--- config.mk ---
export PLATFORM = ihp-sg13g2
export DESIGN_NAME = cmp_search
export DESIGN_NICKNAME = d
export VERILOG_FILES = /design/src/rtl/cmp_search.sv
export SDC_FILE = /design/constraint.sdc
export NUM_CORES = 1
export LEC_CHECK = 0
export BUFFER_PORTS_ARGS = -buffer_cell sg13g2_buf_2
export CAP_MARGIN = 5
export CORE_MARGIN = 24
export CORE_UTILIZATION = 45
export CTS_BUF_LIST = sg13g2_buf_16
export CTS_CLUSTER_SIZE = 7
export DETAILED_ROUTE_END_ITERATION = 12
export PLACE_DENSITY = 0.66
export SYNTH_ARGS = -nofsm -noshare
export SYNTH_HDL_FRONTEND = slang
export SYNTH_SLANG_ARGS = --single-unit
--- constraint.sdc ---
create_clock -name clk -period 1.6 [get_ports clk]
set_input_delay 0.32 -clock clk [delete_from_list [all_inputs] [get_ports clk]]
set_output_delay 0.32 -clock clk [all_outputs]
set_load 0.1 [all_outputs]
--- src/rtl/cmp_search.sv ---
// Successive-approximation controller: binary-searches an unknown A by driving
// guesses to a G/L/E comparator. Optional watchdog: CMP_SEARCH_TIMEOUT_EN.
module cmp_search #(
   parameter int WIDTH   = 3,
   parameter int STEP_W  = 4,
   parameter int TIMEOUT = 15
) (
   input  logic              clk,
   input  logic              rst_n,
   input  logic              start,
   output logic              req,
   output logic [WIDTH-1:0]  guess,
   input  logic              cmp_valid,
   input  logic              G,
   input  logic              L,
   input  logic              E,
   output logic              busy,
   output logic              done,
   output logic              err,
   output logic [WIDTH-1:0]  result,
   output logic [STEP_W-1:0] steps
);

   typedef enum logic [2:0] {IDLE, QUERY, UPDATE, DONE, ERR} state_t;

   // lo/hi carry one extra bit so guess+1 at the top never wraps
   localparam logic [WIDTH:0]   HI_INIT = {1'b0, {WIDTH{1'b1}}};
   localparam logic [WIDTH-1:0] G_MAX   = {WIDTH{1'b1}};

   state_t            state, state_n;
   logic [WIDTH:0]    lo, lo_n, hi, hi_n, mid;
   logic [WIDTH-1:0]  guess_n, result_n;
   logic [STEP_W-1:0] steps_n, steps_inc;

`ifdef CMP_SEARCH_TIMEOUT_EN
   localparam int TW = $clog2(TIMEOUT + 1);
   logic [TW-1:0] wdog, wdog_n;
`endif

   always_ff @(posedge clk or negedge rst_n) begin
      if (!rst_n) begin
         state  <= IDLE;
         lo     <= '0;
         hi     <= HI_INIT;
         guess  <= '0;
         result <= '0;
         steps  <= '0;
`ifdef CMP_SEARCH_TIMEOUT_EN
         wdog   <= '0;
`endif
      end else begin
         state  <= state_n;
         lo     <= lo_n;
         hi     <= hi_n;
         guess  <= guess_n;
         result <= result_n;
         steps  <= steps_n;
`ifdef CMP_SEARCH_TIMEOUT_EN
         wdog   <= wdog_n;
`endif
      end
   end

   assign mid       = lo + hi;
   assign steps_inc = (steps == {STEP_W{1'b1}}) ? steps : steps + 1'b1;

   always_comb begin
      state_n  = state;
      lo_n     = lo;
      hi_n     = hi;
      guess_n  = guess;
      result_n = result;
      steps_n  = steps;
`ifdef CMP_SEARCH_TIMEOUT_EN
      wdog_n   = wdog;
`endif
      case (state)
         IDLE, DONE, ERR: begin
            if (start) begin
               lo_n    = '0;
               hi_n    = HI_INIT;
               guess_n = HI_INIT[WIDTH:1];
               steps_n = '0;
               state_n = QUERY;
`ifdef CMP_SEARCH_TIMEOUT_EN
               wdog_n  = '0;
`endif
            end
         end
         QUERY: begin
            if (cmp_valid) begin
               steps_n = steps_inc;
               if (!$onehot({G, L, E})) begin
                  state_n = ERR;
               end else if (E) begin
                  result_n = guess;
                  state_n  = DONE;
               end else if (G) begin
                  if (guess == G_MAX) state_n = ERR;
                  else begin
                     lo_n    = {1'b0, guess} + 1'b1;
                     state_n = UPDATE;
                  end
               end else begin
                  if (guess == '0) state_n = ERR;
                  else begin
                     hi_n    = {1'b0, guess} - 1'b1;
                     state_n = UPDATE;
                  end
               end
            end
`ifdef CMP_SEARCH_TIMEOUT_EN
            else if (wdog == TW'(TIMEOUT - 1)) state_n = ERR;
            else wdog_n = wdog + 1'b1;
`endif
         end
         UPDATE: begin
            if (lo > hi) state_n = ERR;
            else begin
               guess_n = mid[WIDTH:1];
               state_n = QUERY;
`ifdef CMP_SEARCH_TIMEOUT_EN
               wdog_n  = '0;
`endif
            end
         end
         default: state_n = IDLE;
      endcase
   end

   // status decoded from state so an async reset clears them at once
   assign req  = (state == QUERY);
   assign busy = (state == QUERY) || (state == UPDATE);
   assign done = (state == DONE);
   assign err  = (state == ERR);

endmodule

==> flow_summary.yaml, run 1 <==
place:
  place.gp.congestion: 0.478
  place_area_um2: 2400
  place_hpwl_mm: 3.26
  port_buffers: 20
detailed_routing:
  drt_iter0_markers: 58
  drc: 0
  routed_wl_mm: 4.01
  ant_nets: 0
  viasPerCell: 6.08
  dr_total_vias: 1045
  first_pass_iters: 4
  wire_per_inst_um: 23.3
final_layout:
  final_area_um2: 2650
  fin_nets: 178
  diodes: 0
  final_common_cell: "dfrbpq_1"
  drive_above_1_share_pct: 18.0
  nFillCells: 275
  syn2layout_area_growth_pct: 17.0
  final_cell_mix: "21 x dfrbpq_1, 20 x buf_2, 16 x nand2_1"
  fin_util_pct: 55.1
clocking:
  numCtsBuffers: 5
  cts_root_buf: "buf_16"
  clock-sinks: 21
  htreeDepth: 2
  post_cts_resized: 0
  cts_tree: "done"
  holdBufCountCts: 0
  cts_setup_buffers: 0
  cts.clk_slew.worst_paths_ns: 0.02
  cts_buffer_depth: 2
  insertion_delay_ns: 0.13
synthesis:
  syn_inst: 143
  ys_seq_elements: 21
  synth-xor-area-share_pct: 4.49
  synth_area_um2: 2260
  synth_compound_gate_area_share_pct: 12.0
  synthMuxAreaShare_pct: 6.42
  synth_top_cell_area_share_pct: 45.5
  synth_fp_nets: 150
  dominantRegCellSynth: "dfrbpq_1"
  synth.area.top_cells: "dfrbpq_1 45%, mux2_1 6.4%, nand2_1 5.1%"
  synth_top_cell_by_area: "dfrbpq_1"
  synth_warnings: 1
  synthSimpleGateAreaFrac_pct: 25.2
  ys_types: 29
  synth_comb_area_leader: "simple AND/OR/NAND/NOR gates"
  yosysSeqAreaShare_pct: 45.5
  avgSynthCellArea_um2: 15.8
job:
  maxCapViolCount: 0
pwr:
  p_total_uw: 2750
  p_leak_uw: 0.149
  power_density_nw_per_um2: 1040
  peakVddDrop_v: 0.00846
floorplanning:
  ios: 21
  rows: 18
  die_w_um: 119
  start_util_pct: 47.1
  die_height_um: 119
  die-area_um2: 14100
  coreArea_um2: 4800
  taps: 0
critical_path:
  cp.arrival_ns: 1.38
  critical_path_class: "reg2reg"
  crit_fanout: 8
  cp.required_ns: 1.61
  endpoint_kind: "flip-flop"
  critPathLaunchType: "flip-flop"
timing:
  fin_skew_ns: 0.00128
  fin_tns_setup_ns: 0
  period_share_pct: 85.7
  finalSetupViolCount: 0
  relSlewSlack_pct: 84.8
  finalMaxSlewViolations: 0
  fmax_mhz: 730
  worst_pin_slew_ns: 0.381
  finalHoldViolCount: 0
  rsz0062_at_grt: "no"
  finalCriticalPeriod_ns: 1.37
  drv_fanout: 0
global_routing:
  antenna_found_initial: 0
  grt_usage_pct: 4.15
  overflow: 0
  grt_pass1_wl_mm: 6.44
  grt_pass1_vias: 1031
  grt_max_degree: 9
hold_path:
  hold_path.class: "reg2reg"
outcome:
  status: "finished clean"
[worst max-delay path, stage by stage, from the launching register on]
cell      delay, ns
dfrbpq_1       0.25
buf_1          0.12
nand2b_1       0.13
o21ai_1        0.34
and2_2         0.24
mux2_1         0.17
[power breakdown]
group / internal, µW / switching (µW) / total (µW)
clock: 460 / 163 / 624
sequential: 932 / 121 / 1050
combinational: 341 / 733 / 1070
[final timing paths]
check / depth (start not counted) / to / slack (ns) / startpoint
worst min register to register: 2 / result[2] / 0.28 / result[2]
worst max-delay path: 5 / hi[0] / 0.23 / state[1]
min in group asynchronous: 1 / hi[1] / 0.42 / rst_n
worst min-delay path: 2 / result[2] / 0.28 / result[2]
worst max register to register: 5 / hi[0] / 0.23 / state[1]
max in group asynchronous: 2 / hi[3] / 0.89 / rst_n
[logic make-up after synthesis]
| group | Yosys count |
|---|---|
| flip-flops | 21 |
| AO/OA/AOI/OAI | 27 |
| buffers and inverters | 15 |
| multiplexers | 8 |
| AND/OR/NAND/NOR | 65 |
| XOR/XNOR | 7 |
[metal layers]
metal	up-vias	wire length [µm]	global-route usage, %
Metal4	0	151	0
Metal2	453	2250	11.4
Metal5	-	0	0
Metal1	562	-	-
Metal3	30	1610	5.92
[metrics by stage]
step	worst slack (ns)	std cells	hold WS (ns)
2_1_floorplan	0.0610	143	0.284
3_3_place_gp	0.282	164	0.270
3_5_place_dp	0.221	164	0.276
4_1_cts	0.239	172	0.282
5_1_grt	0.0891	172	0.293
6_report	0.229	172	0.280
[synth_stat cells, types with 4 or more instances]
library cell and number:
dfrbpq_1 21, nand2_1 16, inv_1 10, nor2_1 10
o21ai_1 10, mux2_1 8, a21oi_1 7, nand2b_1 7
nand3_1 7, nor2b_1 7, a22oi_1 6, nor3_1 4
xnor2_1 4
[registers in the layout, indices dropped and copies added, names as in the netlist]
register and flops:
hi 4, state 3, steps 4, result 3
guess 3, lo 4
[layout make-up]
class                   count  area [µm²]  area share [%]
multi-input cells         107        1090            41.1
flip-flops and latches     21        1030            38.9
clock buffers               5         227            8.57
repair buffers             24         210            7.95
inverters                  12        76.2            2.88
clock inverters             3        16.3           0.617
No activity file was read; power rests on OpenSTA's default activity.
==> run 2, diff against run 1 <==
--- a/config.mk
+++ b/config.mk
@@ -8,11 +8,11 @@
 export BUFFER_PORTS_ARGS = -buffer_cell sg13g2_buf_2
 export CAP_MARGIN = 5
 export CORE_MARGIN = 24
-export CORE_UTILIZATION = 45
+export CORE_UTILIZATION = 44
 export CTS_BUF_LIST = sg13g2_buf_16
 export CTS_CLUSTER_SIZE = 7
 export DETAILED_ROUTE_END_ITERATION = 12
-export PLACE_DENSITY = 0.66
+export PLACE_DENSITY = 0.65
 export SYNTH_ARGS = -nofsm -noshare
 export SYNTH_HDL_FRONTEND = slang
 export SYNTH_SLANG_ARGS = --single-unit
==> run 2 against run 1 <==
Effect of this change: final area unchanged; combinational power about the same; first-iteration DRC count increased by 24%; largest power group unchanged.
==> flow_summary.yaml, run 2 (synthesis gave the netlist of run 1 again) <==
outcome:
  status: "finished clean"
timing:
  rsz0062_at_grt: "no"
  worst_slack_ns: 0.198
  relSlewSlack_pct: 84.7
  fin_tns_setup_ns: 0
  period_share_pct: 87.6
  worst_pin_slew_ns: 0.383
  finalSetupViolCount: 0
  fin_skew_ns: 0.000618
  finalHoldViolCount: 0
  finalMaxSlewViolations: 0
  drv_fanout: 0
  finalCriticalPeriod_ns: 1.40
  fmax_mhz: 713
critical_path:
  endpoint_kind: "output pin"
  slowest_stage: "buf_2"
  cp_slowest_stage_delay_ns: 0.22
  critPathLaunchType: "flip-flop"
  cp.arrival_ns: 1.08
  cp.required_ns: 1.28
  critical_path_class: "reg2out"
  crit_chain: "buf_1 -> nor2b_1 -> nand2_1 -> nand2_1 -> buf_2"
  cp_common_cell: "nand2_1"
  crit_fanout: 8
detailed_routing:
  metal2_length_mm: 2.24
  viasPerCell: 6.21
  wire_per_inst_um: 24.3
  metal3_length_mm: 1.76
  dr_total_vias: 1068
  wl_metal4_um: 191
  drt_iter0_markers: 72
  ant_nets: 0
  drc: 0
  routed_wl_mm: 4.19
  first_pass_iters: 4
clocking:
  cts_tree: "done"
  insertion_delay_ns: 0.13
  cts_setup_buffers: 0
  cts_root_buf: "buf_16"
  clock-sinks: 21
  cts.clk_slew.worst_paths_ns: 0.02
  cts_buffer_depth: 2
  numCtsBuffers: 5
  post_cts_resized: 0
  holdBufCountCts: 0
  htreeDepth: 2
final_layout:
  final_area_um2: 2650
  nFillCells: 278
  fin_nets: 178
  final_common_cell: "dfrbpq_1"
  final_cell_mix: "21 x dfrbpq_1, 20 x buf_2, 16 x nand2_1"
  syn2layout_area_growth_pct: 17.0
  drive_above_1_share_pct: 18.0
  diodes: 0
  reg_top3: "hi: 4 flops, lo: 4 flops, steps: 4 flops"
floorplanning:
  die-area_um2: 14300
  die_w_um: 120
  die_height_um: 120
  taps: 0
  coreArea_um2: 4870
  ios: 21
  rows: 18
  start_util_pct: 46.5
pwr:
  p_total_uw: 2750
  p_int_uw: 1730
  p_clk_share_pct: 22.7
  p_sw_uw: 1020
  p_leak_uw: 0.154
  pwr-share-comb_pct: 39.1
  power_density_nw_per_um2: 1040
  swShare_pct: 37.0
  peakVddDrop_v: 0.00875
  pwr-share-seq_pct: 38.1
place:
  place_hpwl_mm: 3.33
  port_buffers: 20
  place.gp.congestion: 0.487
  place_area_um2: 2400
  place_ws_ns: 0.219
global_routing:
  grt_pass1_vias: 1081
  grt_usage_pct: 4.44
  antenna_found_initial: 0
  grt_max_degree: 9
  grt_pass1_wl_mm: 6.86
  overflow: 0
hold_path:
  hold_path.class: "reg2reg"
job:
  maxCapViolCount: 0
-- run 2: cell counts in the layout (fill, tap and decap cells not counted) --
No cell type changed its count.
-- run 2: cell type report --
class / instances / area, µm² / area share, %
repair buffers: 24 / 210 / 7.95
inverters: 12 / 76.2 / 2.88
clock buffers: 5 / 227 / 8.57
clock inverters: 3 / 16.3 / 0.617
flip-flops and latches: 21 / 1030 / 38.9
multi-input cells: 107 / 1090 / 41.1
-- run 2: routing by layer --
layer,vias to the layer above,part of all wire (%),track usage [%]
Metal1,560,-,-
Metal5,-,0,0
Metal2,485,53,11.9
Metal3,23,42,6.53
Metal4,0,4.6,0
-- run 2: worst max-delay path: cells and delay by family, from the launching register on --
| kind | cells | cell delay, ns |
|---|---|---|
| flops | 1 | 0.20 |
| simple gates | 3 | 0.36 |
| buf+inv | 2 | 0.38 |
-- run 2: power by group through the flow --
stage,clock network (µW),logic [µW],registers (µW)
after global placement,0,1070,1050
final,626,1080,1050
after global routing,659,1170,1070
after CTS,639,1090,1050
after floorplan,0,663,1280
after detailed placement,0,1080,1060
-- run 2: path summary, 6_finish.rpt --
| kind | start | endpoint | slack, ns | depth (start not counted) |
|---|---|---|---|---|
| max | state[1] | busy | 0.20 | 5 |
| min | result[0] | result[0] | 0.29 | 2 |
| max reg2reg | state[1] | hi[0] | 0.25 | 5 |
| min reg2reg | result[0] | result[0] | 0.29 | 2 |
| max in group asynchronous | rst_n | state[2] | 0.87 | 2 |
| min in group asynchronous | rst_n | lo[1] | 0.44 | 1 |
-- run 2: through the flow --
step	hold slack, ns	instances	util [%]
2_1_floorplan	0.284	143	-
3_3_place_gp	0.271	164	49.4
3_5_place_dp	0.294	164	49.4
4_1_cts	0.301	172	54.4
5_1_grt	0.317	172	54.4
6_report	0.289	172	54.4
==> run 3, diff against run 2 <==
--- a/config.mk
+++ b/config.mk
@@ -7,12 +7,14 @@
 export LEC_CHECK = 0
 export BUFFER_PORTS_ARGS = -buffer_cell sg13g2_buf_2
 export CAP_MARGIN = 5
+export CELL_PAD_IN_SITES_DETAIL_PLACEMENT = 0
+export CELL_PAD_IN_SITES_GLOBAL_PLACEMENT = 1
 export CORE_MARGIN = 24
 export CORE_UTILIZATION = 44
 export CTS_BUF_LIST = sg13g2_buf_16
 export CTS_CLUSTER_SIZE = 7
 export DETAILED_ROUTE_END_ITERATION = 12
-export PLACE_DENSITY = 0.65
+export PLACE_DENSITY = 0.79
 export SYNTH_ARGS = -nofsm -noshare
 export SYNTH_HDL_FRONTEND = slang
 export SYNTH_SLANG_ARGS = --single-unit
==> run 3 against run 2 <==
Effect of this change: sequential share of layout area decreased by 0.11 points; hold slack worse by 0.012 ns; sequential cell count is the same; routed wire length rose by 3.1%; clock skew is essentially flat; via count fell by 0.37%; global-route usage stayed put; final area is 0.27% higher; total power is 0.73% higher; critical path type is now reg2reg; setup slack improved by 0.035 ns; register-to-register slack worse by 0.02 ns; clock power is 2% higher.
==> flow_summary.yaml, run 3 (synthesis gave the netlist of run 1 again) <==
global_routing:
  grtUsagemetal3_pct: 6.10
  grt_usage_pct: 4.44
  grt_pass1_wl_mm: 6.82
  antenna_found_initial: 0
  grt_pass1_vias: 1057
  overflow: 0
  use_metal4_pct: 0
  grt.busiest_layer: "Metal2"
  grt_max_degree: 9
  grt_util_metal2_pct: 12.4
timing:
  drv_fanout: 0
  fin_tns_setup_ns: 0
  finalMaxSlewViolations: 0
  fmax_mhz: 731
  period_share_pct: 85.5
  finalHoldViolCount: 0
  fin_skew_ns: 0.000925
  worst_pin_slew_ns: 0.399
  rsz0062_at_grt: "no"
  finalCriticalPeriod_ns: 1.37
  relSlewSlack_pct: 84.1
  finalSetupViolCount: 0
floorplanning:
  ios: 21
  start_util_pct: 46.5
  taps: 0
  die-area_um2: 14300
  die_height_um: 120
  rows: 18
  die_w_um: 120
  coreArea_um2: 4870
clocking:
  cts_tree: "done"
  clock-sinks: 21
  numCtsBuffers: 5
  cts_buffer_depth: 2
  htreeDepth: 2
  insertion_delay_ns: 0.13
  cts_root_buf: "buf_16"
  post_cts_resized: 0
  cts_setup_buffers: 0
  cts.clk_slew.worst_paths_ns: 0.02
  holdBufCountCts: 0
pwr:
  p_clk_share_pct: 23.0
  p_total_uw: 2770
  p_leak_uw: 0.154
  swShare_pct: 37.5
  pwr-share-seq_pct: 38.1
  p_int_uw: 1730
  p_sw_uw: 1040
  power_density_nw_per_um2: 1040
  peakVddDrop_v: 0.00679
  pwr-share-comb_pct: 38.9
final_layout:
  fin_nets: 179
  drive_above_1_share_pct: 17.9
  nFillCells: 275
  reg_top3: "hi: 4 flops, lo: 4 flops, steps: 4 flops"
  final_cell_mix: "21 x dfrbpq_1, 20 x buf_2, 16 x nand2_1"
  register_area_um2: 1030
  diodes: 0
  layoutNonFillerInstCount: 173
  final_common_cell: "dfrbpq_1"
  syn2layout_area_growth_pct: 17.3
  multi_input_area_um2: 1090
detailed_routing:
  drt_iter0_markers: 77
  viasPerCell: 6.15
  dr_total_vias: 1064
  drc: 0
  routed_wl_mm: 4.31
  wire_per_inst_um: 24.9
  first_pass_iters: 4
  ant_nets: 0
critical_path:
  path_buf_inv: 1
  endpoint_kind: "flip-flop"
  slowest_stage: "o21ai_1"
  crit_fanout: 8
  critical_path_class: "reg2reg"
  cp-startpoint: "state[1]"
  crit_chain: "buf_1 -> nand2b_1 -> o21ai_1 -> and2_2 -> mux2_1"
  cp_slowest_stage_delay_ns: 0.35
  cp.required_ns: 1.61
  rr_startpoint: "state[1]"
  crit_family: "simple AND/OR/NAND/NOR gates"
  cp.arrival_ns: 1.38
  critPathLaunchType: "flip-flop"
job:
  maxCapViolCount: 0
place:
  port_buffers: 20
  place.gp.congestion: 0.483
  place_hpwl_mm: 3.38
  placed_cells_incl_taps: 165
outcome:
  status: "finished clean"
hold_path:
  hold_path.class: "reg2reg"
  hold_start: "result[1]"
## run 3: cell types whose count changed in the layout (fill, tap and decap cells not counted)
cell   before  now
buf_1       4    5
## run 3: path summary, 6_finish.rpt
| kind | to | slack, ns | cells after the start |
|---|---|---|---|
| setup / recovery | hi[0] | 0.23 | 5 |
| hold / removal | result[1] | 0.28 | 2 |
| setup reg to reg | hi[0] | 0.23 | 5 |
| hold reg to reg | result[1] | 0.28 | 2 |
| max in group asynchronous | state[0] | 0.90 | 2 |
| min in group asynchronous | hi[1] | 0.41 | 1 |
## run 3: power groups by stage
stage          clock network [µW]  registers [µW]  logic [µW]
2_1_floorplan                   0            1280         663
4_1_cts                       645            1060        1090
6_report                      637            1060        1080
5_1_grt                       666            1080        1150
3_5_place_dp                    0            1060        1080
3_3_place_gp                    0            1050        1070
## run 3: final cells by class
class	count	share of cell area (%)
Sequential cell	21	38.8
Inverter	12	2.87
Timing Repair Buffer	25	8.20
Clock buffer	5	8.54
Clock inverter	3	0.615
Multi-Input combinational cell	107	41.0
## run 3: per-layer routing
metal / routed length [µm] / part of all wire, %
Metal2: 2410 / 56
Metal3: 1770 / 41
Metal4: 115 / 2.7
Metal5: 21 / 0.49
## run 3: per-stage QoR
stage,utilization (%),instance area [µm²],hold slack (ns),worst slack (ns)
5_1_grt,54.5,2650,0.291,0.0999
6_report,54.5,2650,0.278,0.232
4_1_cts,54.5,2650,0.282,0.244
2_1_floorplan,-,2260,0.284,0.0610
3_3_place_gp,49.6,2410,0.271,0.276
3_5_place_dp,49.6,2410,0.276,0.216
## run 3: worst reg2reg max path, stage delays in order, from the launching register on
cell,delay (ns)
dfrbpq_1,0.23
buf_1,0.12
nand2b_1,0.13
o21ai_1,0.35
and2_2,0.24
mux2_1,0.17
